### src/rtl/hdmi_island_sched.sv
// hdmi_island_sched: schedules the packet type of each HDMI data-island slot
// and buffers audio samples for the audio slots (0 and 1).
// Optional build macro: HDMI_AUDIO_STATS_EN adds underrun/overrun counters
// and the stats_clr input.
module hdmi_island_sched #(
  parameter int unsigned AW      = 4,
  parameter int unsigned LINES   = 45,
  parameter int unsigned CSB_LEN = 192
) (
  input  logic          clk,
  input  logic          reset,
  input  logic          hsync,
  input  logic          vsync,
  input  logic          audio_w,
  input  logic [31:0]   audio,
  input  logic          slot_req,
  input  logic [1:0]    slot_idx,
  output logic          rsp_valid,
  output logic [2:0]    rsp_type,
  output logic [31:0]   rsp_sample,
  output logic          rsp_first,
  output logic [7:0]    rsp_csb,
  output logic [AW:0]   fifo_level,
  output logic          ovf
`ifdef HDMI_AUDIO_STATS_EN
  ,
  input  logic          stats_clr,
  output logic [15:0]   underrun_cnt,
  output logic [15:0]   overrun_cnt
`endif
);

  localparam int unsigned DEPTH = 1 << AW;
  localparam int unsigned YW    = (LINES > 1) ? $clog2(LINES) : 1;
  localparam int unsigned CW    = 8;

  typedef enum logic {ST_IDLE, ST_RUN} state_t;

  state_t          state_q, state_d;
  logic [31:0]     mem [DEPTH];
  logic [AW:0]     wptr_q, rptr_q, wptr_d, rptr_d;
  logic [YW-1:0]   y_q;
  logic            hs_q;
  logic [CW-1:0]   csb_q;
  logic            running, audio_slot, empty, full;
  logic            pop, push, drop, hs_rise;
  logic [2:0]      island_type, type_d;

  // Run state register: idle until the first vsync after reset
  always_ff @(posedge clk or posedge reset) begin
    if (reset) state_q <= ST_IDLE;
    else       state_q <= state_d;
  end

  // Next-state: a vsync while idle starts the block for good
  always_comb begin
    state_d = state_q;
    case (state_q)
      ST_IDLE: if (vsync) state_d = ST_RUN;
      ST_RUN:  state_d = ST_RUN;
      default: state_d = ST_IDLE;
    endcase
  end

  // FIFO control, hsync edge and response type decode
  always_comb begin
    running     = (state_q == ST_RUN);
    audio_slot  = (slot_idx < 2'd2);
    empty       = (fifo_level == '0);
    full        = (fifo_level == (AW+1)'(DEPTH));
    pop         = slot_req && running && audio_slot && !empty;
    push        = audio_w && running && (!full || pop);
    drop        = audio_w && running && full && !pop;
    hs_rise     = hsync && !hs_q;
    wptr_d      = wptr_q + (AW+1)'(push);
    rptr_d      = rptr_q + (AW+1)'(pop);
    island_type = 3'd0;
    case (y_q)
      YW'(0):  island_type = 3'd2;
      YW'(1):  island_type = 3'd3;
      YW'(2):  island_type = 3'd4;
      YW'(3):  island_type = 3'd5;
      default: island_type = 3'd0;
    endcase
    type_d = 3'd0;
    if (running) begin
      if (audio_slot) type_d = empty ? 3'd0 : 3'd1;
      else            type_d = island_type;
    end
  end

  // Sample storage; the head read for a pop sees the pre-write contents
  always_ff @(posedge clk) begin
    if (push) mem[wptr_q[AW-1:0]] <= audio;
  end

  // Pointers, line counter, channel-status counter and registered response
  always_ff @(posedge clk or posedge reset) begin
    if (reset) begin
      wptr_q     <= '0;
      rptr_q     <= '0;
      fifo_level <= '0;
      ovf        <= 1'b0;
      hs_q       <= 1'b0;
      y_q        <= '0;
      csb_q      <= '0;
      rsp_valid  <= 1'b0;
      rsp_type   <= '0;
      rsp_sample <= '0;
      rsp_first  <= 1'b0;
      rsp_csb    <= '0;
    end else begin
      wptr_q     <= wptr_d;
      rptr_q     <= rptr_d;
      fifo_level <= wptr_d - rptr_d;
      if (drop) ovf <= 1'b1;
      hs_q <= hsync;
      if (hs_rise) y_q <= (y_q == YW'(LINES - 1)) ? '0 : y_q + YW'(1);
      if (pop) csb_q <= (csb_q == CW'(CSB_LEN - 1)) ? '0 : csb_q + CW'(1);
      rsp_valid <= slot_req;
      if (slot_req) begin
        rsp_type   <= type_d;
        rsp_sample <= pop ? mem[rptr_q[AW-1:0]] : '0;
        rsp_first  <= pop && (csb_q == '0);
        rsp_csb    <= pop ? csb_q : '0;
      end
    end
  end

`ifdef HDMI_AUDIO_STATS_EN
  // Saturating underrun/overrun counters; clear wins over increments
  always_ff @(posedge clk or posedge reset) begin
    if (reset) begin
      underrun_cnt <= '0;
      overrun_cnt  <= '0;
    end else if (stats_clr) begin
      underrun_cnt <= '0;
      overrun_cnt  <= '0;
    end else begin
      if (slot_req && running && audio_slot && empty && (underrun_cnt != 16'hFFFF))
        underrun_cnt <= underrun_cnt + 16'd1;
      if (drop && (overrun_cnt != 16'hFFFF))
        overrun_cnt <= overrun_cnt + 16'd1;
    end
  end
`endif

endmodule

### config.mk
export PLATFORM = ihp-sg13g2
export DESIGN_NAME = hdmi_island_sched
export DESIGN_NICKNAME = d
export VERILOG_FILES = /design/src/rtl/hdmi_island_sched.sv
export SDC_FILE = /design/constraint.sdc
export NUM_CORES = 1
export LEC_CHECK = 0
export BUFFER_PORTS_ARGS = -buffer_cell sg13g2_buf_1
export CAP_MARGIN = 10
export CORE_ASPECT_RATIO = 1.5
export CORE_MARGIN = 20
export CORE_UTILIZATION = 65
export DETAILED_ROUTE_END_ITERATION = 7
export GPL_TIMING_DRIVEN = 0
export MAX_ROUTING_LAYER = Metal4
export PLACE_DENSITY = 0.87
export RECOVER_POWER = 25
export SLEW_MARGIN = 30
export SYNTH_ARGS = -nofsm -noshare
export SYNTH_HDL_FRONTEND = slang
export SYNTH_SLANG_ARGS = --single-unit
### constraint.sdc
create_clock -name clk -period 4.73 [get_ports clk]
set_clock_uncertainty 0.1 [all_clocks]
set_input_delay 0.473 -clock clk [delete_from_list [all_inputs] [get_ports clk]]
set_output_delay 0.473 -clock clk [all_outputs]
set_load 0.03 [all_outputs]
Yosys cells after proc, flatten, opt, wreduce, memory -nomap -nowiden --
Memories as Yosys holds them, arrays and structs flattened. Index checks and enable logic that the tools add are counted.
Operators by class: muxes and demuxes 12, bitwise logic cells 1, shift operators 0, equality and inequality tests 6, $add $sub $neg 5, magnitude comparators 1, divide/modulo/power cells 0, reduce and logical (&&, ||, !) cells 17, $mul 0
Operators by type and width (count):
- two-way mux 32 bit | 1
- two-way mux 8 bit | 2
- equality test 6 x 2 -> 1 bit (second input constant) | 2
- case mux 3 bit (4 select lines) | 1
- adder 5 x 1 -> 5 bit | 2
- logical AND 1 bit | 9
- adder 8 x 1 -> 8 bit (second input constant) | 1
- equality test 8 bit (second input constant) | 1
- zero test 8 bit | 1
- adder 6 x 1 -> 6 bit (second input constant) | 1
- equality test 6 x 1 -> 1 bit (second input constant) | 1
- equality test 6 bit (second input constant) | 1
- zero test 6 bit | 1
- two-way mux 3 bit | 2
- two-way mux 6 bit | 1
- equality test 5 bit (second input constant) | 1
- zero test 5 bit | 1
- subtractor 5 bit | 1
- zero test 1 bit | 4
- two-way mux 1 bit | 4
- < comparator 2 bit (second input constant) | 1
- case mux 1 bit (2 select lines) | 1
- logical OR 1 bit | 1
- NOT 1 bit | 1
Word-level totals: bits in read-only memories 0, RAM bits 512, bits in latches 0, memories 1, bits in registers 77, bits of input ports 40
Memory list:
- mem | words 16, bits a word 32, rd ports 1, clocked after memory_dff 0, wr ports 1, line 40 | logic [31:0] mem [DEPTH];

Longest topological paths before layout --
Gate-level depths: netlist of the first run.
depth in word-level cells 7, depth in mapped cells 11

Least setup slack after synthesis of the first run --
Ideal clock, no wire load.
kind input -> register, start input port slot_req, end memory mem[7][10], cell stages on the path 11, path buffers 5, setup slack 2.909 ns, setup time 0.122 ns, arrival time 1.598 ns, cells stage by stage buf_4 -> nand2b_1 -> nand3_1 -> buf_4 -> nand4_1 -> buf_2 -> or2_1 -> nor2_1 -> buf_2 -> buf_2 -> mux2_1
On the way: cells in the longest elaborated chain, start to end 7
Ends and longest elaborated chain:
- from (decl) | line 16 | input logic slot_req,
- logical AND 1 bit (3 in series) | line 71 | pop = slot_req && running && audio_slot && !empty;
- logical OR 1 bit | line 72 | push = audio_w && running && (!full || pop);
- logical AND 1 bit | line 72
- two-way mux 1 bit | line 94 | if (push) mem[wptr_q[AW-1:0]] <= audio;
- two-way mux 1 bit (not written as such) | line 94
- to (decl) | line 40
No other way between the ends.

Worst setup path in the final report of the first run --
start input port slot_req, end memory mem[15][19]
The elaborated chain is that of the path after synthesis.

==> out/results.txt, run 1 <==
Status: finished, violations left
Post-cts resize count: 0
Cell Area, Synth: 0.04799 mm2
CP Cell Sequence: buf_1 -> buf_1 -> buf_1 -> nand2b_1 -> nand3_1 -> buf_1 -> nand4_1 -> buf_1 -> nor2_1 -> buf_1 -> buf_1 -> buf_1 -> mux2_1
Hold path start: slot_req
CP arrival: 2.69 ns
Top delay family on crit path: buffers and inverters
Antenna violations before repair: 0
Total GRT Usage: 0.1921
Clk sinks: 589
CP peak stage delay: 0.36 ns
Register bit total from synthesis: 589
Vias in the first global route: 17600
Total Nets Final: 2534
Ys Warns: 1
P_leak: 1.427 uW
Simple-Gate Fraction of Synth Area: 0.01679
Post-Syn Area per Cell: 28.30 um2
Buffer and inverter count on the worst path: 8
Synth cell types: 32
Setup Fix Bufs, Post-CTS: 0
Primary FF master, synth: dfrbpq_1
Cell Area, Placed: 0.05311 mm2
Mux cell area share after synthesis: 0.3214
FF-to-FF setup slack: 2.31 ns
Hold Crit Class: input port to register
FF-to-FF path depth: 9
Fin. Hold Viols: 0
DR WL/cell: 41.55 um
1st-iter DRT viols: 1229
CTS root buf: buf_16
VDD IR max: 7.538 mV
FF-to-FF End: rsp_sample[22]
Worst Path Required: 4.83 ns
Design area: 0.05750 mm2
Gate Count Post-Synth: 1696
CP startpoint kind: input port
Seq/Total Area, Yosys: 0.6013
Hold_buf cts: 0
Ports: 91
CTS tree: done
Rel. slew slack: 0.7554
RSZ-0062 raised after global routing: no
Via Count: 16753
Hpwl dp: 75.26 mm
Endpoints failing setup: 0
Ant diodes: 0
Initial Utilization: 0.6595
First-pass GRT wire length: 150.3 mm
Avg Vias per Cell: 6.704
Filler Cell Count: 2462
Hold slack: 0.1389 ns
Share of post-route cells with drive strength above 1: 0.05962
Failing checks: fanout limit
Max-fanout violation count: 1
Pwr Density: 361.7 mW/mm2
Fin. max-slew vios: 0
Gr ovfl total: 0
CTS Buf Count: 91
Die Width: 261.9 um
Die Height: 372.8 um
Final cycle utilization of the critical path: 0.5475
Most used cell, CP: buf_1
Pin count of the biggest net entering global routing: 17
Reg2reg start: rptr_q[0]
Die Area: 0.09761 mm2
Worst-path clk slew: 0.02 ns
Core ar.: 0.07277 mm2
Post-route setup TNS: 0 ns
Fmax: 386.1 MHz
Tapcells: 0
Layout area overhead: 19.81%
Max-cap violations: 0
H-tree depth: 4
CP Class: input port to register
Largest family of logic cells by synthesized area: multiplexers
Hold endpoint: rsp_valid
Clock latency on the worst-skew pair: 0.33 ns
Rows: 87
Final routed DRC violation total: 0
Post-synthesis compound-gate area fraction: 0.01335
Slowest CP cell: buf_1
IO Port Bufs: 57
Actual slew at the worst max-slew pin: 0.6134 ns
Final ANT Viol Nets: 0
Final wirelength: 103.8 mm
GPL Wtd Cong: 0.6048
First-pass DRT Iterations: 5
Hold Path Cell Cnt: 1
XOR/XNOR share of the synthesized area: 0.008167
Crit-path max FO: 8
Clock tree buffer depth: 3
Setup crit end kind: register
Final min period: 2.590 ns
-- metal layers --
layer,vias up,global-route usage,part of all wire,wire length (um)
Metal5,-,-,0,0
Metal4,0,0.01220,0.056,5763
Metal3,599,0.1982,0.41,42100
Metal2,8238,0.3644,0.54,55960
Metal1,7916,-,-,-
-- flip-flops by register name, indices dropped and copies added, names as in the netlist, 3 cells and up --
name	flops
rsp_type	3
rsp_csb	8
wptr_q	5
rptr_q	5
y_q	6
mem	512
fifo_level	5
csb_q	8
rsp_sample	32
-- cells in the mapped netlist (9+ instances only) --
cell	number	area share
dfrbpq_1	589	0.60
mux4_1	160	0.13
buf_2	57	0.011
o21ai_1	9	0.0017
xnor2_1	17	0.0051
xor2_1	10	0.0030
buf_1	139	0.021
nor2_1	18	0.0027
inv_1	57	0.0065
nand2b_1	9	0.0017
a22oi_1	40	0.0090
mux2_1	514	0.19
nand2_1	26	0.0039
-- metrics by stage --
| step | utilization | std cells | power [uW] | setup WS, ns |
|---|---|---|---|---|
| 3_3_place_gp | 0.7161 | 2264 | 15800 | 1.775 |
| 4_1_cts | 0.7906 | 2499 | 20730 | 2.343 |
| 2_1_floorplan | - | 2207 | 14590 | 2.611 |
| 5_1_grt | 0.7901 | 2499 | 21380 | 2.100 |
| 3_5_place_dp | 0.7298 | 2401 | 16180 | 2.092 |
| 6_report | 0.7901 | 2499 | 20790 | 2.140 |
-- power breakdown --
part / switching, uW / total, uW / internal (uW)
logic: 2330 / 5500 / 3170
clock network: 1490 / 4490 / 2990
registers: 849 / 10800 / 9960
total: 4670 / 20800 / 16100
-- placed cells by master, fill, tap and decap left out, types with 3 or more instances in the layout --
cell / count
a22oi_1: 40
a21oi_1: 3
or2_1: 5
buf_1: 345
tiehi: 512
nor2b_1: 7
dfrbpq_1: 589
nand2_1: 26
mux2_1: 514
nand2b_1: 9
and3_1: 4
nor4_1: 4
mux4_1: 160
xor2_1: 10
a221oi_1: 3
buf_2: 47
nor2_1: 18
xnor2_1: 17
nand4_1: 3
nand3_1: 7
o21ai_1: 9
inv_1: 57
buf_16: 97
-- cell type report --
cell class | instances | area [um2] | share of cell area
Tie cell | 512 | 3716 | 0.06463
Buffer | 198 | 1522 | 0.02648
Inverter | 57 | 310.3 | 0.005396
Sequential cell | 589 | 28850 | 0.5018
Clock buffer | 98 | 4424 | 0.07694
Timing Repair Buffer | 194 | 1408 | 0.02449
Multi-Input combinational cell | 851 | 17260 | 0.3002
-- how the worst max path moves through the flow --
stage | startpoint | end | slack [ns] | cells after the start
4_1_cts | rptr_q[2] | rsp_sample[28] | 2.34 | 9
3_3_place_gp | reset | rsp_sample[24] | 1.78 | 2
3_5_place_dp | slot_req | mem[0][10] | 2.09 | 13
6_report | slot_req | mem[15][19] | 2.14 | 13
5_1_grt | slot_req | mem[15][19] | 2.10 | 13
2_1_floorplan | reset | csb_q[0] | 2.61 | 1
-- cell families (layout without fill, tap and decap cells) --
family                 Yosys count  in the layout
multiplexers                   674            674
flip-flops                     589            589
buffers and inverters          255            547
AND/OR/NAND/NOR                 91             91
AO/OA/AOI/OAI                   59             59
XOR/XNOR                        27             27
other                            1            512
Power figures use the tool's default switching activity.
==> inputs of run 2 (changes only) <==
Settings changed: ABC_AREA set to 1, CORE_UTILIZATION 65 to 55, PLACE_DENSITY 0.87 to 0.78.
Clock period 4.73 ns to 2.24 ns, I/O delays scaled along.
==> run 2 against run 1 <==
  * The flow still finishes with violations (fanout limit)
  * Sequential share of layout area decreased by 2.6 points
  * Largest power group unchanged
  * Register-to-register slack got worse by 2.3 ns
  * Count of clock-buffer cells in the layout unchanged
  * Final cell count increased by 64%
  * Non-clock buffer count increased by 245
  * Global-route usage increased by 3.7 points
  * Synthesized area increased by 3.6%
  * Critical path depth decreased by 4
  * Total power increased by 120%
==> out/results.txt, run 2 <==
Post-route setup TNS: 0 ns (unchanged)
Max-cap violations: 0 (unchanged)
Die Width: 285.5 um (+9.0%)
Max-fanout violation count: 1 (unchanged)
Die Area: 0.1166 mm2 (+19%)
P_leak: 2.135 uW (+50%)
GPL Wtd Cong: 0.6808 (+13%)
Failing checks: fanout limit
Primary FF master, synth: dfrbpq_1
Pwr Density: 744.4 mW/mm2 (+110%)
Worst-path clk slew: 0.02 ns (about the same)
Hold Crit Class: input port to register
Post-synth top cells: 781 x o21ai_1, 589 x dfrbpq_1, 542 x nand2_1, 324 x inv_1, 294 x a21oi_1
Core ar.: 0.08901 mm2 (+22%)
Fin worst setup slack: 0.009107 ns (-2.131 ns)
CTS Buf Count: 91 (unchanged)
Register bit total from synthesis: 589 (unchanged)
CTS root buf: buf_16
Setup WS pre-CTS: -0.2372 ns (-2.329 ns)
Clock tree buffer depth: 3 (unchanged)
Layout area overhead: 22.00%
Fin. max-slew vios: 0 (unchanged)
Post-Syn Area per Cell: 15.91 um2 (-44%)
Synth cell types: 27 (-16%)
Seq/Total Area, Yosys: 0.5803 (-0.02101)
Worst Path Required: 2.35 ns (-2.48 ns)
Ports: 91 (unchanged)
Top-area cell type share of the netlist area: 0.5803 (-0.02101)
RSZ-0062 raised after global routing: no
First-pass GRT wire length: 209.0 mm (+39%)
Inst Count DP: 3998 (+67%)
Post-layout utilization of the core: 0.6816 (-0.1085)
Gate Count Post-Synth: 3125 (+84%)
Pin count of the biggest net entering global routing: 17 (unchanged)
Total GRT Usage: 0.2287 (+0.03661)
Final min period: 2.231 ns
Initial Utilization: 0.5587 (-0.1008)
Share of post-route cells with drive strength above 1: 0.06779 (+0.008164)
Final wirelength: 149.2 mm (+44%)
1st-iter DRT viols: 3041 (+150%)
Die Height: 408.3 um (+9.5%)
FF-to-FF setup slack: 0.009 ns (-2.30 ns)
Largest register FFs: 512 (unchanged)
VDD IR max: 18.16 mV (+140%)
Gr ovfl total: 0 (unchanged)
Clk sinks: 589 (unchanged)
Via Count: 26603 (+59%)
Rows: 96 (+10%)
Tapcells: 0 (unchanged)
Final routed DRC violation total: 0 (unchanged)
Cell Area, Synth: 0.04973 mm2 (+3.6%)
Vias in the first global route: 24385 (+39%)
Cell taking the most area after synthesis: dfrbpq_1
First-pass DRT Iterations: 5 (unchanged)
Crit path from: rptr_q[1]
Total Nets Final: 4136 (+63%)
CP Class: register to register
Final ANT Viol Nets: 0 (unchanged)
Fin. Hold Viols: 0 (unchanged)
Setup crit end kind: register
CTS tree: done
DR WL/cell: 36.37 um (-12%)
Status: finished, violations left
Fin cells: 4101 (+64%)
Fmax: 448.3 MHz
Hold path start: slot_req
Ys Warns: 1 (unchanged)
Most common cell after layout, fill and taps aside: o21ai_1
Rel. slew slack: 0.8268 (+0.07139)
Clock latency on the worst-skew pair: 0.33 ns (about the same)
Reg2reg start: rptr_q[1]
Hpwl dp: 118.9 mm (+58%)
Final cycle utilization of the critical path: 0.9959
CP arrival: 2.34 ns (-0.35 ns)
Antenna violations before repair: 0 (unchanged)
Most frequent cell after synthesis: o21ai_1
Actual slew at the worst max-slew pin: 0.4344 ns (-0.1790 ns)
Crit-path max FO: 8 (unchanged)
H-tree depth: 4 (unchanged)
Ant diodes: 0 (unchanged)
Main area contributors after synthesis: dfrbpq_1 58%, o21ai_1 14%, nand2_1 7.9%
IO Port Bufs: 89 (+56%)
Avg Vias per Cell: 6.487 (-3.2%)
CP startpoint kind: register
Endpoints failing setup: 0 (unchanged)
Most frequent cells in the layout: 781 x o21ai_1, 589 x dfrbpq_1, 546 x nand2_1, 512 x tiehi, 472 x buf_1
## run 2: cell types whose count changed after synthesis, moves of 33 or more
cell	delta
nand2_1	+516
mux2_1	-514
o21ai_1	+772
mux4_1	-160
nand3_1	+204
a22oi_1	-40
a21oi_1	+291
inv_1	+267
buf_2	+58
a21o_1	+33
## run 2: critical path, cell delays in order (launching register included)
cell      delay, ns
dfrbpq_1       0.17
buf_2          0.12
buf_1          0.23
buf_2          0.26
buf_2          0.21
buf_2          0.26
nand3_1        0.28
nand3_1        0.22
a21oi_1        0.12
a21o_1         0.12
## run 2: kinds of logic (layout without fill, tap and decap cells)
group,count (synthesis),after routing,synth area share
other cells,1,512,0.0001460
xor+xnor,19,19,0.005546
flops,589,589,0.5803
simple gates,808,808,0.1278
compound gates,1111,1111,0.2054
buf+inv,597,1062,0.08086
## run 2: final cells by class
cell class              instances  area (um2)
flip-flops and latches        589       28850
plain buffers                 270        2206
fillers                      4272       28340
repair buffers                367        2805
multi-input cells            1938       16850
clock buffers                  98        4424
tie cells                     512        3716
inverters                     327        1807
## run 2: report_power, final
group          internal (uW)  switching [uW]  total, uW
Sequential             20700            1610      22400
Clock                   6320            3240       9560
Combinational           3800            9440      13200
## run 2: stage by stage
| stage | hold WS, ns | area, um2 | total power (uW) |
|---|---|---|---|
| after floorplan | 0.1562 | 53430 | 29100 |
| after global placement | 0.1698 | 54080 | 33430 |
| after detailed placement | 0.1784 | 56060 | 34900 |
| after CTS | 0.01861 | 60590 | 44470 |
| after global routing | 0.03085 | 60660 | 46730 |
| final | 0.08949 | 60660 | 45160 |
## run 2: path summary, 6_finish.rpt
path                                  end  depth (start not counted)
max                        rsp_sample[15]                          9
min                            rsp_csb[0]                          2
min reg2reg                           ovf                          2
max in group asynchronous  rsp_sample[21]                          5
max reg2reg                rsp_sample[15]                          9
min in group asynchronous       rsp_first                          3
## run 2: metal layers
metal / vias to the layer above / wire, um / share of wire / track usage
Metal1: 12252 / - / - / -
Metal2: 12246 / 66400 / 0.45 / 0.4167
Metal3: 2105 / 55430 / 0.37 / 0.2165
Metal4: 0 / 27340 / 0.18 / 0.05624
Metal5: - / 0 / 0 / -
## run 2: timing repair
action                                 in CTS  in global routing
setup endpoints to repair                  20                104
endpoints found under the hold margin       4                  0
setup buffers                               0                  1
hold buffers                                4                  0
pin swaps                                   0                  4
resized for setup                          18                 44
==> inputs of run 3 (changes only) <==
Settings changed: ABC_AREA 1 to not set.
==> run 3 against run 2 <==
  * The flow still finishes with violations (fanout limit)
  * Non-clock buffer count fell by 238
  * Wire length shrank 32%
  * Die area down 3.1%
  * Critical path type is now input port to register
  * Largest cell class unchanged
  * Largest power group unchanged
==> out/results.txt, run 3 (same netlist as run 1, synthesis figures left out) <==
RSZ-0062 raised after global routing: no
1st-iter DRT viols: 862 (-72%)
Antenna violations before repair: 0 (unchanged)
Vias in the first global route: 17182 (-30%)
Hold slack: 0.06747 ns (-0.02202 ns)
Ports: 91 (unchanged)
Clock tree buffer depth: 3 (unchanged)
Via Count: 16074 (-40%)
Global-route Metal2 utilization: 0.3059 (-0.1108)
Final min period: 2.156 ns (-0.07507 ns)
Share of post-route cells with drive strength above 1: 0.07941 (+0.01162)
Largest register FFs: 512 (unchanged)
Gr ovfl total: 0 (unchanged)
Post-layout utilization of the core: 0.6738 (-0.007816)
Total Nets Final: 2541 (-39%)
Pwr Density: 758.3 mW/mm2 (+1.9%)
Fin cells: 2506 (-39%)
Crit-path max FO: 8 (unchanged)
Inst Count DP: 2401 (-40%)
Final routed DRC violation total: 0 (unchanged)
Initial Utilization: 0.5605 (+0.001835)
CP Class: input port to register
Hpwl dp: 76.59 mm (-36%)
IO Port Bufs: 57 (-36%)
Clk sinks: 589 (unchanged)
Reg2reg start: fifo_level[1]
Busiest grt layer: Metal2
Failing checks: fanout limit
Rows: 94 (-2.1%)
Setup crit end kind: register
Actual slew at the worst max-slew pin: 0.5966 ns (+0.1622 ns)
Final ANT Viol Nets: 0 (unchanged)
GRT Metal4 Usage: 0.003990 (-0.05225)
Most common cell after layout, fill and taps aside: dfrbpq_1
CTS tree: done
Worst Path Required: 2.34 ns (about the same)
Fin. max-slew vios: 0 (unchanged)
FF-to-FF End: mem[10][17]
Core ar.: 0.08562 mm2 (-3.8%)
H-tree depth: 4 (unchanged)
First-pass DRT Iterations: 5 (unchanged)
Hold Path Cell Cnt: 2 (unchanged)
Endpoints failing setup: 0 (unchanged)
Pin count of the biggest net entering global routing: 17 (unchanged)
CTS Buf Count: 91 (unchanged)
Setup WS pre-CTS: -0.1824 ns (+0.05487 ns)
Die Area: 0.1130 mm2 (-3.1%)
Fmax: 463.9 MHz (+3.5%)
Max-cap violations: 0 (unchanged)
Die Width: 281.2 um (-1.5%)
Layout area overhead: 20.20%
FF-to-FF setup slack: 0.12 ns (+0.11 ns)
Rel. slew slack: 0.7621 (-0.06468)
Hold Crit Class: input port to register
First-pass GRT wire length: 146.5 mm (-30%)
Routing usage on Metal3: 0.1729 (-0.04362)
Fin. Hold Viols: 0 (unchanged)
Hold endpoint: mem[10][23]
Status: finished, violations left
Max-fanout violation count: 1 (unchanged)
Most frequent cells in the layout: 589 x dfrbpq_1, 514 x mux2_1, 512 x tiehi, 298 x buf_1, 160 x mux4_1
Hold path start: audio[23]
Filler Cell Count: 3556 (-17%)
Sequential cell area: 0.02885 mm2 (unchanged)
FF-to-FF path depth: 10 (+1)
Total GRT Usage: 0.1620 (-0.06676)
DR WL/cell: 40.49 um (+11%)
VDD IR max: 30.92 mV (+70%)
CP arrival: 2.26 ns (-0.08 ns)
Final cycle utilization of the critical path: 0.9624 (-0.03351)
Fin worst setup slack: 0.08418 ns (+0.07507 ns)
CP startpoint kind: input port
Final wirelength: 101.5 mm (-32%)
Worst-path clk slew: 0.02 ns (about the same)
Die Height: 401.8 um (-1.6%)
Ant diodes: 0 (unchanged)
Clock latency on the worst-skew pair: 0.33 ns (about the same)
P_leak: 2.208 uW (+3.4%)
Multi-input gate area: 0.01726 mm2 (+2.4%)
Avg Vias per Cell: 6.414 (-1.1%)
GPL Wtd Cong: 0.6134 (-9.9%)
Tapcells: 0 (unchanged)
CTS root buf: buf_16
[run 3: final cells by class]
class / instances / area share
plain buffers: 198 / 0.02674
tie cells: 512 / 0.06442
inverters: 57 / 0.005379
flip-flops and latches: 589 / 0.5002
clock buffers: 98 / 0.07668
repair buffers: 201 / 0.02733
multi-input cells: 851 / 0.2992
[run 3: layer usage]
metal	up-vias	wire (um)
Metal1	7929	-
Metal3	336	42510
Metal5	-	0
Metal4	0	3026
Metal2	7809	55930
[run 3: how the worst max path moves through the flow]
| stage | from | end | slack [ns] |
|---|---|---|---|
| 4_1_cts | fifo_level[3] | mem[1][10] | 0.0008 |
| 3_5_place_dp | slot_req | mem[1][15] | -0.18 |
| 6_report | slot_req | mem[7][30] | 0.08 |
| 5_1_grt | rptr_q[2] | rsp_sample[2] | 0.01 |
| 3_3_place_gp | reset | rsp_sample[25] | -0.51 |
| 2_1_floorplan | reset | csb_q[0] | 0.37 |
[run 3: power by group]
part	switching, uW	total [uW]	internal, uW
clock network	3170	9490	6320
logic	4840	11500	6680
registers	1700	22700	21000
total	9710	43700	34000
[run 3: what timing repair did]
action                                  in CTS  in global routing
resized for setup                           12                 32
pin swaps                                    0                  1
setup buffers                                0                  3
hold endpoints to repair                     4                  0
endpoints found under the setup margin      28                253
hold buffers                                 4                  0
[run 3: worst max-delay path, stage by stage]
cell and delay [ns]:
buf_1 0.06, buf_4 0.09, buf_1 0.18, nand2b_1 0.15
nand3_1 0.09, buf_1 0.13, nand4_1 0.13, buf_2 0.13
or2_1 0.12, nor2_1 0.06, buf_2 0.15, buf_2 0.15
buf_1 0.33, mux2_1 0.24
[run 3: through the flow]
stage | setup TNS, ns | cell area [um2] | total power, uW
5_1_grt | 0 | 57690 | 45090
6_report | 0 | 57690 | 43740
3_3_place_gp | -34.85 | 52110 | 33540
3_5_place_dp | -44.60 | 53110 | 34220
2_1_floorplan | 0 | 51700 | 30810
4_1_cts | 0 | 57620 | 43720
